`config.mk`:
```
export PLATFORM = ihp-sg13g2
export DESIGN_NAME = bcd_digit_serializer
export DESIGN_NICKNAME = d
export VERILOG_FILES = /design/src/rtl/bcd_digit_serializer.sv
export SDC_FILE = /design/constraint.sdc
export NUM_CORES = 1
export LEC_CHECK = 0
export ABC_AREA = 0
export BUFFER_PORTS_ARGS = -buffer_cell sg13g2_buf_2
export CORE_MARGIN = 22
export CORE_UTILIZATION = 49
export DETAILED_ROUTE_END_ITERATION = 6
export HOLD_SLACK_MARGIN = 0.12
export PLACE_DENSITY = 0.89
export SLEW_MARGIN = 20
export SYNTH_ARGS = -nofsm -noshare
export SYNTH_HDL_FRONTEND = slang
export SYNTH_SLANG_ARGS = --single-unit
```
`constraint.sdc`:
```
create_clock -name clk_in -period 1.6 [get_ports clk_in]
set_input_delay 0.48 -clock clk_in [delete_from_list [all_inputs] [get_ports clk_in]]
set_output_delay 0.48 -clock clk_in [all_outputs]
set_load 0.01 [all_outputs]
```
`src/rtl/bcd_digit_serializer.sv`:
```
// Serializes a packed BCD word into one digit per ready/valid beat, MSD first,
// flagging leading zeros, out-of-range digits and the final beat.
module bcd_digit_serializer #(
  parameter int unsigned DIGITS_NUM = 6,
  localparam int unsigned IW = (DIGITS_NUM > 1) ? $clog2(DIGITS_NUM) : 1,
  localparam int unsigned DW = 4 * DIGITS_NUM
) (
  input  logic          clk_in,
  input  logic          reset_in,
  input  logic          start_in,
  input  logic [DW-1:0] digits_in,
  output logic          busy_out,
  output logic          valid_out,
  input  logic          ready_in,
  output logic [3:0]    digit_out,
  output logic [IW-1:0] index_out,
  output logic          blank_out,
  output logic          bad_out,
  output logic          last_out,
  output logic          done_out
);

  localparam logic [1:0] ST_IDLE = 2'd0;
  localparam logic [1:0] ST_SEND = 2'd1;
  localparam logic [1:0] ST_DONE = 2'd2;

  logic [1:0]    state_q, state_d;
  logic [DW-1:0] cap_q, cap_d;
  logic [IW-1:0] idx_q, idx_d;
  logic          busy_q, busy_d;
  logic          valid_q, valid_d;
  logic [3:0]    digit_q, digit_d;
  logic [IW-1:0] index_q, index_d;
  logic          blank_q, blank_d;
  logic          bad_q, bad_d;
  logic          last_q, last_d;
  logic          done_q, done_d;
  logic [3:0]    sel_digit;
  logic          lead_nz;

  // Next state plus output values derived from the next state so every output is a flop.
  always_comb begin
    state_d   = state_q;
    cap_d     = cap_q;
    idx_d     = idx_q;
    sel_digit = 4'd0;
    lead_nz   = 1'b0;

    case (state_q)
      ST_IDLE: begin
        if (start_in) begin
          cap_d   = digits_in;
          idx_d   = IW'(DIGITS_NUM - 1);
          state_d = ST_SEND;
        end
      end
      ST_SEND: begin
        // valid_out is always high in SEND, so ready_in alone completes a beat
        if (ready_in) begin
          if (idx_q == '0) state_d = ST_DONE;
          else             idx_d   = idx_q - IW'(1);
        end
      end
      ST_DONE: state_d = ST_IDLE;
      default: state_d = ST_IDLE;
    endcase

    // A digit is blanked only while every digit at or above it is zero
    for (int unsigned k = 0; k < DIGITS_NUM; k++) begin
      if (IW'(k) == idx_d) sel_digit = cap_d[4*k +: 4];
      if ((k >= 32'(idx_d)) && (cap_d[4*k +: 4] != 4'd0)) lead_nz = 1'b1;
    end

    valid_d = (state_d == ST_SEND);
    busy_d  = (state_d != ST_IDLE);
    done_d  = (state_d == ST_DONE);
    digit_d = valid_d ? sel_digit : 4'd0;
    index_d = valid_d ? idx_d : '0;
    blank_d = valid_d && (idx_d != '0) && !lead_nz;
    bad_d   = valid_d && (sel_digit > 4'd9);
    last_d  = valid_d && (idx_d == '0);
  end

  always_ff @(posedge clk_in or posedge reset_in) begin
    if (reset_in) begin
      state_q <= ST_IDLE;
      cap_q   <= '0;
      idx_q   <= '0;
      busy_q  <= 1'b0;
      valid_q <= 1'b0;
      digit_q <= 4'd0;
      index_q <= '0;
      blank_q <= 1'b0;
      bad_q   <= 1'b0;
      last_q  <= 1'b0;
      done_q  <= 1'b0;
    end else begin
      state_q <= state_d;
      cap_q   <= cap_d;
      idx_q   <= idx_d;
      busy_q  <= busy_d;
      valid_q <= valid_d;
      digit_q <= digit_d;
      index_q <= index_d;
      blank_q <= blank_d;
      bad_q   <= bad_d;
      last_q  <= last_d;
      done_q  <= done_d;
    end
  end

  assign busy_out  = busy_q;
  assign valid_out = valid_q;
  assign digit_out = digit_q;
  assign index_out = index_q;
  assign blank_out = blank_q;
  assign bad_out   = bad_q;
  assign last_out  = last_q;
  assign done_out  = done_q;

endmodule
```
==> metrics.csv, run 1 <==
stage,metric,value,unit
status,outcome,finished clean,
detailed_routing,remaining antenna violation count after routing,0,
timing,Final setup viols,0,
power,Static Leakage,0.1964,uW
min_path,hold path depth,1,
clock_tree,CTS root buf,buf_4,
clock_tree,setup bufs post-CTS,0,
min_path,hold_sp,cap_q[2],
timing,Final Max Tran Viols,0,
logic_synthesis,Post-synth top flop,dfrbpq_1,
floorplan,Vert. Die Dim,128.4,um
timing,relative slew slack,91.79,%
global_route,first-pass GRT wire length,10.61,mm
floorplan,die area,16480,um2
clock_tree,hold buffer count at cts,0,
logic_synthesis,synth unique cells,32,
place,Routability Congestion,0.4863,
floorplan,Initial Util,49.92,%
detailed_routing,initial drt markers,82,
detailed_routing,via count,1494,
layout,area grow syn2layout,22.27,%
clock_tree,TritonCTS clock tree,built,
setup_path,endpoint class of the critical path,flop,
floorplan,DIE WIDTH,128.4,um
min_path,Hold Path End,cap_q[2],
timing,Max Fclk,673.9,MHz
detailed_routing,total wire length,6.667,mm
logic_synthesis,Synth Register Bits,40,
clock_tree,Clock Path Buffers,2,
global_route,GR Util All Layers,6.070,%
timing,crit share post-route,92.74,%
global_route,initial antenna violation count,0,
setup_path,Worst EP arrival,1.58,ns
logic_synthesis,"top cells by area, synth","dfrbpq_1, mux2_1, nand3_1",
detailed_routing,DR pass1 iterations,4,
logic_synthesis,Yosys top cell area share,56.19,%
layout,Final Util,61.04,%
timing,Slew @ Worst Pin,0.2058,ns
setup_path,R2R Path End,blank_out,
logic_synthesis,Synthesized Nets,198,
place,hpwl dp,5.377,mm
logic_synthesis,Post-Synthesis Cells,170,
detailed_routing,DR WL Metal3,2.901,mm
detailed_routing,top routing layer used,Metal4,
floorplan,cell row count,22,
power,VDD IR-drop max,8478,uV
clock_tree,CTS resizes,0,
layout,Final #Nets,281,
timing,max-fanout violation count,0,
logic_synthesis,Ys Warns,1,
logic_synthesis,mapped cell area,3487,um2
setup_path,startpoint type of the worst setup path,input port,
clock_tree,CTS Buf Count,9,
clock_tree,clock slew at reported path FFs,0.04,ns
setup_path,critical path type,in -> reg,
setup_path,worst path required time,1.69,ns
layout,Inserted Diodes,0,
logic_synthesis,part of the Yosys area used for sequential elements,56.19,%
timing,min cycle time layout,1.484,ns
floorplan,tap cells,0,
detailed_routing,Post-route DRC,0,
global_route,grt ovf,0,
timing,Final Worst Setup Slack,0.1162,ns
setup_path,worst reg-to-reg path cell count,8,
timing,RSZ-0062 raised after global routing,false,
setup_path,worst reg2reg startpoint,done_out,
place,I/O Buffers,40,
setup_path,Critical Path Fanout Max,8,
floorplan,core outline area,6985,um2
clock_tree,clk sinks,40,
timing,final setup skew,0.004207,ns
floorplan,Boundary Pins,41,
global_route,vias in the first global route,1583,
clock_tree,Skew-Pair Late Insertion Delay,0.22,ns
clock_tree,number of H-tree levels,3,
detailed_routing,WL/cell,26.56,um
timing,final-report hold violation count,0,
global_route,largest net degree at the start of global routing,9,
job,max_cap viols,0,
layout,share of post-route cells with drive strength above 1,29.08,%
setup_path,r2r setup slk,0.14,ns
logic_synthesis,"Avg Cell Area, Syn",20.51,um2
power,power per cell area,972.9,nW/um2
min_path,worst hold path type,reg -> reg,
detailed_routing,wire length on Metal2,3.597,mm
logic_synthesis,cell taking the most area after synthesis,dfrbpq_1,
detailed_routing,Metal4 wire length,168,um
place,pre-CTS WS,-0.09102,ns
detailed_routing,Vias/cell,5.952,
## stage by stage
step	power (uW)	hold WS, ns	cells	TNS [ns]	area, um2
floorplan	3180	0.2891	170	0	3487
finish	4148	0.3271	251	0	4264
detailed placement	3735	0.3169	242	-0.1788	4133
global route	4364	0.3312	251	0	4264
CTS	4158	0.3284	251	0	4264
global placement	3675	0.3153	242	-0.02779	4133
## layer usage
layer | vias up | track usage, %
Metal5 | - | 0
Metal3 | 31 | 9.197
Metal4 | 0 | 0
Metal1 | 799 | -
Metal2 | 664 | 15.96
## where the power goes
group	internal, uW	switching, uW	total [uW]
Sequential	2000	111	2110
Combinational	805	822	1630
Clock	206	204	410
## flip-flops by register name, summed over array words and instances (netlist names)
register / flops
idx_q: 3
bad_out: 1
blank_out: 1
valid_out: 1
index_out: 3
busy_out: 1
cap_q: 24
last_out: 1
digit_out: 4
done_out: 1
## how the worst max path moves through the flow
stage / start / end / slack [ns] / depth (start not counted)
5_1_grt: done_out / bad_out / 0.04 / 10
2_1_floorplan: ready_in / blank_out / 0.09 / 8
4_1_cts: done_out / blank_out / 0.14 / 9
6_report: ready_in / bad_out / 0.12 / 9
3_5_place_dp: ready_in / bad_out / -0.09 / 9
3_3_place_gp: ready_in / bad_out / -0.02 / 9
## placed cells by master (no fill, tap or decap), types with 2 or more instances in the layout
cell,synthesis,routed
buf_2,1,42
dfrbpq_1,40,40
buf_1,0,28
mux2_1,24,24
nand3_1,11,11
inv_1,10,10
nor2_1,10,10
buf_4,1,10
o21ai_1,7,7
nand2_1,7,7
a21oi_1,7,7
buf_8,3,6
nor4_1,5,5
mux2_2,4,4
nand2b_1,4,4
a21o_1,4,4
a22oi_1,4,4
or2_1,3,3
and2_1,3,3
nor2b_1,3,3
nor3_1,3,3
nor2b_2,2,2
nand3b_1,2,2
a221oi_1,2,2
nor4_2,2,2
## layout make-up
class                           instances  area (um2)
Fill cell                             367        2722
Multi-Input combinational cell        113        1361
Sequential cell                        40        1960
Clock buffer                            9       130.6
Inverter                               12       72.58
Timing Repair Buffer                   77       740.3
## synth_stat cells, types with 2 or more instances
| cell | instances |
|---|---|
| dfrbpq_1 | 40 |
| mux2_1 | 24 |
| nand3_1 | 11 |
| inv_1 | 10 |
| nor2_1 | 10 |
| a21oi_1 | 7 |
| nand2_1 | 7 |
| o21ai_1 | 7 |
| nor4_1 | 5 |
| a21o_1 | 4 |
| a22oi_1 | 4 |
| mux2_2 | 4 |
| nand2b_1 | 4 |
| and2_1 | 3 |
| buf_8 | 3 |
| nor2b_1 | 3 |
| nor3_1 | 3 |
| or2_1 | 3 |
| a221oi_1 | 2 |
| nand3b_1 | 2 |
| nor2b_2 | 2 |
| nor4_2 | 2 |
## cells by family (layout without fill, tap and decap cells)
family / count (synthesis) / count (layout) / share of synthesized area, %
AND/OR/NAND/NOR: 60 / 60 / 16.65
multiplexers: 28 / 28 / 14.78
AO/OA/AOI/OAI: 25 / 25 / 7.592
flip-flops: 40 / 40 / 56.19
buffers and inverters: 17 / 98 / 4.787
## worst max-delay path, cell delays in order
cell,delay (ns)
buf_2,0.06
nor2b_2,0.13
mux2_2,0.21
a21oi_2,0.14
buf_2,0.16
nor2_1,0.05
nor4_1,0.14
a221oi_1,0.09
a21oi_1,0.11
(Power assumes the default switching activity.)
==> run 2: changes to the inputs <==
- CORE_ASPECT_RATIO: default -> 1.2
- CORE_UTILIZATION: 49 -> 30
- PLACE_DENSITY: 0.89 -> 0.63
==> metrics.csv, run 2 (same netlist as run 1, synthesis figures left out) <==
stage,metric,value,unit,change
status,outcome,finished clean,,
global_route,first-pass GRT wire length,10.77,mm,+1.5%
layout,"most common cell after layout, fill and taps aside",buf_2,,
layout,fill count,753,,+110%
power,Clk pwr share,10.2,%,+0.3 points
place,Routability Congestion,0.4900,,+0.76%
place,Placed Cells,248,,+2.5%
min_path,worst hold path type,reg -> reg,,
setup_path,Worst EP arrival,1.56,ns,-0.02 ns
layout,Multi-input gate area,1361,um2,unchanged
job,max_cap viols,0,,unchanged
floorplan,die area,23090,um2,+40%
detailed_routing,WL/cell,26.63,um,+0.25%
layout,Biggest register,cap_q,,
floorplan,cell row count,31,,+41%
timing,Final Max Tran Viols,0,,unchanged
power,sw frac,27.28,%,-0.11 points
setup_path,startpoint type of the worst setup path,input port,,
min_path,hold_sp,cap_q[3],,
floorplan,tap cells,0,,unchanged
detailed_routing,initial drt markers,60,,-27%
timing,Slew @ Worst Pin,0.1925,ns,-0.01332 ns
timing,min cycle time layout,1.462,ns,-0.02209 ns
clock_tree,Clock Path Buffers,2,,unchanged
place,pre-CTS WS,-0.08812,ns,+0.002904 ns
global_route,GR Util All Layers,4.463,%,-1.6 points
power,combinational share of power,38.8,%,-0.4 points
timing,final setup skew,0.004690,ns,+0.0004830 ns
clock_tree,clk sinks,40,,unchanged
layout,most frequent cells in the layout,"buf_2, dfrbpq_1, buf_1, mux2_1, buf_4",,
layout,Layout Cells excl Fill,258,,+2.8%
power,Seq pwr share,51.1,%,+0.2 points
floorplan,DIE WIDTH,142.4,um,+11%
clock_tree,clock slew at reported path FFs,0.04,ns,about the same
timing,Final Worst Setup Slack,0.1383,ns,+0.02209 ns
timing,final-report hold violation count,0,,unchanged
timing,crit share post-route,91.36,%,-1.4 points
detailed_routing,Post-route DRC,0,,unchanged
clock_tree,CTS Buf Count,9,,unchanged
timing,relative slew slack,92.32,%,+0.53 points
power,VDD IR-drop max,3967,uV,-53%
min_path,hold path depth,1,,unchanged
min_path,Hold Path End,cap_q[3],,
floorplan,Vert. Die Dim,162.1,um,+26%
setup_path,worst reg-to-reg path cell count,8,,unchanged
layout,share of post-route cells with drive strength above 1,29.07,%,about the same
global_route,largest net degree at the start of global routing,9,,unchanged
power,Internal,2997,uW,-0.48%
place,hpwl dp,5.645,mm,+5.0%
floorplan,Initial Util,30.39,%,-20 points
global_route,grt ovf,0,,unchanged
detailed_routing,remaining antenna violation count after routing,0,,unchanged
layout,Final #Nets,288,,+2.5%
timing,Final setup viols,0,,unchanged
setup_path,endpoint class of the critical path,flop,,
place,I/O Buffers,40,,unchanged
floorplan,Boundary Pins,41,,unchanged
setup_path,worst reg2reg startpoint,done_out,,
timing,max-fanout violation count,0,,unchanged
clock_tree,CTS root buf,buf_4,,
power,power per cell area,965.9,nW/um2,-0.72%
power,Psw,1125,uW,-1.0%
setup_path,R2R Path End,blank_out,,
setup_path,worst path required time,1.70,ns,about the same
clock_tree,TritonCTS clock tree,built,,
layout,area grow syn2layout,22.37,%,about the same
setup_path,Critical Path Fanout Max,5,,-3
timing,Max Fclk,684.1,MHz,+1.5%
detailed_routing,Vias/cell,5.853,,-1.7%
global_route,vias in the first global route,1655,,+4.5%
layout,max FFs per register,24,,unchanged
timing,RSZ-0062 raised after global routing,false,,
setup_path,critical path type,in -> reg,,
layout,register area,1960,um2,unchanged
power,Static Leakage,0.4679,uW,+140%
floorplan,core outline area,11470,um2,+64%
setup_path,r2r setup slk,0.16,ns,+0.02 ns
detailed_routing,DR pass1 iterations,4,,unchanged
global_route,initial antenna violation count,0,,unchanged
layout,Inserted Diodes,0,,unchanged
clock_tree,number of H-tree levels,3,,unchanged
detailed_routing,total wire length,6.870,mm,+3.0%
clock_tree,Skew-Pair Late Insertion Delay,0.23,ns,about the same
clock_tree,CTS resizes,0,,unchanged
detailed_routing,via count,1510,,+1.1%
==> run 2: layout make-up <==
| cell class | instances | area share (%) |
|---|---|---|
| Clock buffer | 9 | 3.061 |
| Inverter | 12 | 1.701 |
| Multi-Input combinational cell | 113 | 31.89 |
| Sequential cell | 40 | 45.92 |
| Timing Repair Buffer | 84 | 17.43 |
==> run 2: routing by layer <==
| layer | routed length, um | vias to the layer above | part of all wire (%) | track usage, % |
|---|---|---|---|---|
| Metal5 | 0 | - | 0 | 0 |
| Metal3 | 2919 | 29 | 42 | 6.745 |
| Metal4 | 103 | 0 | 1.5 | 0 |
| Metal1 | - | 813 | - | - |
| Metal2 | 3848 | 668 | 56 | 11.68 |
==> run 2: worst max-delay path, cell delays in order <==
cell and delay [ns]:
buf_2 0.07, nor2b_2 0.13, mux2_2 0.21, a21oi_2 0.16
buf_1 0.16, nor2_1 0.05, nor4_1 0.13, a221oi_1 0.09
nor2_1 0.08
==> run 2: metrics by stage <==
stage / setup TNS (ns) / hold slack (ns) / util [%] / total power [uW] / area [um2]
floorplan: 0 / 0.2891 / - / 3180 / 3487
global placement: -0.2553 / 0.3134 / 35.93 / 3691 / 4122
detailed placement: -0.3590 / 0.3187 / 35.93 / 3706 / 4122
CTS: 0 / 0.3308 / 37.07 / 4133 / 4253
global route: 0 / 0.3457 / 37.19 / 4375 / 4267
finish: 0 / 0.3252 / 37.19 / 4122 / 4267
==> run 2: power by group through the flow <==
stage / sequential (uW) / clock, uW / combinational [uW]
4_1_cts: 2110 / 431 / 1590
3_5_place_dp: 2130 / 0 / 1580
5_1_grt: 2140 / 475 / 1760
3_3_place_gp: 2110 / 0 / 1580
6_report: 2100 / 420 / 1600
2_1_floorplan: 2130 / 0 / 1050
==> run 2: worst max path at each step <==
stage | startpoint | to | slack (ns) | cells past startpoint
3_5_place_dp | ready_in | bad_out | -0.09 | 9
4_1_cts | valid_out | bad_out | 0.13 | 9
6_report | ready_in | digit_out[1] | 0.14 | 9
3_3_place_gp | ready_in | bad_out | -0.07 | 9
2_1_floorplan | ready_in | blank_out | 0.09 | 8
5_1_grt | valid_out | bad_out | 0.01 | 9
==> run 2: timing repair <==
action,in CTS,in global routing
setup buffers,0,1
hold buffers,0,0
endpoints found under the setup margin,0,1
==> run 3: changes to the inputs <==
--- a/config.mk
+++ b/config.mk
@@ -15,2 +15,3 @@
 export PLACE_DENSITY = 0.63
+export REMOVE_ABC_BUFFERS = 1
 export SLEW_MARGIN = 20
==> constraint.sdc (replaced) <==
create_clock -name clk_in -period 1.6 [get_ports clk_in]
set_input_delay 0.24 -clock clk_in [delete_from_list [all_inputs] [get_ports clk_in]]
set_output_delay 0.24 -clock clk_in [all_outputs]
set_load 0.01 [all_outputs]
==> metrics.csv, run 3 (same netlist as run 1, synthesis figures left out) <==
stage,metric,value,unit,change
floorplan,cell row count,31,,unchanged
timing,crit share post-route,91.88,%,+0.52 points
clock_tree,CTS Buf Count,9,,unchanged
detailed_routing,DR pass1 iterations,4,,unchanged
detailed_routing,Metal4 wire length,94,um,-8.7%
layout,Layout Cells excl Fill,240,,-7.0%
global_route,first-pass GRT wire length,10.26,mm,-4.7%
detailed_routing,DR WL Metal3,3.124,mm,+7.0%
global_route,vias in the first global route,1543,,-6.8%
detailed_routing,WL/cell,28.68,um,+7.7%
timing,Slew @ Worst Pin,0.2452,ns,+0.05268 ns
layout,most frequent cells in the layout,"buf_2, dfrbpq_1, mux2_1, buf_1, nand3_1",,
place,hpwl dp,5.551,mm,-1.7%
place,I/O Buffers,40,,unchanged
min_path,hold path depth,2,,+1
global_route,initial antenna violation count,0,,unchanged
setup_path,Buf/Inv on CP,2,,unchanged
clock_tree,Clock Path Buffers,2,,unchanged
min_path,hold_sp,digits_in[3],,
timing,Final Worst Setup Slack,0.1299,ns,-0.008309 ns
layout,share of post-route cells with drive strength above 1,28.75,%,-0.32 points
timing,max-fanout violation count,0,,unchanged
timing,Final setup viols,0,,unchanged
timing,Max Fclk,680.2,MHz,-0.57%
power,Final Power,4041,uW,-2.0%
detailed_routing,via count,1461,,-3.2%
layout,Final #Nets,270,,-6.3%
setup_path,Worst path max stage delay,0.23,ns,+0.02 ns
detailed_routing,remaining antenna violation count after routing,0,,unchanged
setup_path,crit path cell chain,"buf_1, nor2b_2, nand2_2, a21o_1, buf_1, nand3_1, nand2_1, a221oi_1, a21oi_1",,
setup_path,R2R Path End,bad_out,,
detailed_routing,Post-route DRC,0,,unchanged
detailed_routing,Vias/cell,6.088,,+4.0%
timing,Final Max Tran Viols,0,,unchanged
clock_tree,TritonCTS clock tree,built,,
detailed_routing,wire length on Metal2,3.664,mm,-4.8%
setup_path,"Slowest-stage cell, CP",dfrbpq_1,,
floorplan,Initial Util,30.39,%,unchanged
power,power per cell area,981.1,nW/um2,+1.6%
setup_path,startpoint type of the worst setup path,flop,,
min_path,Hold Path End,cap_q[3],,
job,max_cap viols,0,,unchanged
power,VDD IR-drop max,8540,uV,+120%
clock_tree,clk sinks,40,,unchanged
layout,Inserted Diodes,0,,unchanged
setup_path,Worst EP arrival,1.57,ns,about the same
timing,RSZ-0062 raised after global routing,false,,
setup_path,"delay-heaviest family, CP",compound AO/OA/AOI/OAI gates,,
status,outcome,finished clean,,
clock_tree,number of H-tree levels,3,,unchanged
layout,"most common cell after layout, fill and taps aside",buf_2,,
place,Routability Congestion,0.4884,,-0.33%
floorplan,core outline area,11470,um2,unchanged
setup_path,Critical Path Fanout Max,7,,+2
setup_path,endpoint class of the critical path,flop,,
place,Placed Cells,228,,-8.1%
power,Static Leakage,0.4756,uW,+1.7%
clock_tree,clock slew at reported path FFs,0.05,ns,about the same
global_route,GR Util All Layers,4.278,%,-0.19 points
setup_path,worst path required time,1.70,ns,about the same
global_route,grt ovf,0,,unchanged
global_route,largest net degree at the start of global routing,9,,unchanged
timing,final-report hold violation count,0,,unchanged
layout,area grow syn2layout,18.11,%,
layout,Biggest register,cap_q,,
timing,final setup skew,0.006839,ns,+0.002149 ns
place,pre-CTS WS,0.08293,ns,+0.1710 ns
layout,max FFs per register,24,,unchanged
clock_tree,CTS root buf,buf_4,,
layout,Final Util,35.89,%,-1.3 points
timing,relative slew slack,90.22,%,-2.1 points
floorplan,Boundary Pins,41,,unchanged
setup_path,worst reg2reg startpoint,done_out,,
detailed_routing,total wire length,6.883,mm,+0.19%
floorplan,Vert. Die Dim,162.1,um,unchanged
setup_path,r2r setup slk,0.13,ns,-0.03 ns
detailed_routing,initial drt markers,59,,-1.7%
timing,Setup TNS Final,0,ns,unchanged
timing,min cycle time layout,1.470,ns,+0.008309 ns
min_path,worst hold path type,in -> reg,,
clock_tree,Skew-Pair Late Insertion Delay,0.23,ns,about the same
floorplan,die area,23090,um2,unchanged
floorplan,tap cells,0,,unchanged
setup_path,critical path type,reg -> reg,,
setup_path,worst reg-to-reg path cell count,9,,+1
setup_path,CP dominant cell by count,buf_1,,
floorplan,DIE WIDTH,142.4,um,unchanged
[run 3: cell type report]
| type | count | area [um2] |
|---|---|---|
| clock buffers | 9 | 130.6 |
| flip-flops and latches | 40 | 1960 |
| multi-input cells | 113 | 1361 |
| repair buffers | 66 | 595.1 |
| inverters | 12 | 72.58 |
| fillers | 767 | 7356 |
[run 3: timing repair]
action                                  in CTS  in global routing
hold buffers                                 0                  0
resized for setup                            0                  0
endpoints found under the setup margin       0                  4
setup buffers                                0                  3
[run 3: routing by layer]
metal / track usage, % / share of wire, % / vias up
Metal5: 0 / 0 / -
Metal1: - / - / 773
Metal2: 10.89 / 53 / 666
Metal3: 6.698 / 45 / 22
Metal4: 0 / 1.4 / 0
[run 3: worst max-delay path by stage]
stage	startpoint	end	slack, ns	depth (start not counted)
CTS	done_out	bad_out	0.07	9
floorplan	done_out	blank_out	0.05	7
global route	done_out	bad_out	0.002	9
detailed placement	start_in	bad_out	0.08	9
global placement	start_in	bad_out	0.11	9
finish	done_out	bad_out	0.13	9
[run 3: where the power goes]
group / internal (uW) / switching, uW
Clock: 206 / 213
Combinational: 722 / 787
Sequential: 2000 / 114
Total: 2930 / 1110
[run 3: through the flow]
| step | hold WS (ns) | cell area [um2] |
|---|---|---|
| 2_1_floorplan | 0.2891 | 3393 |
| 3_3_place_gp | 0.3171 | 3959 |
| 5_1_grt | 0.1800 | 4119 |
| 4_1_cts | 0.1895 | 4090 |
| 6_report | 0.1967 | 4119 |
| 3_5_place_dp | 0.3111 | 3959 |
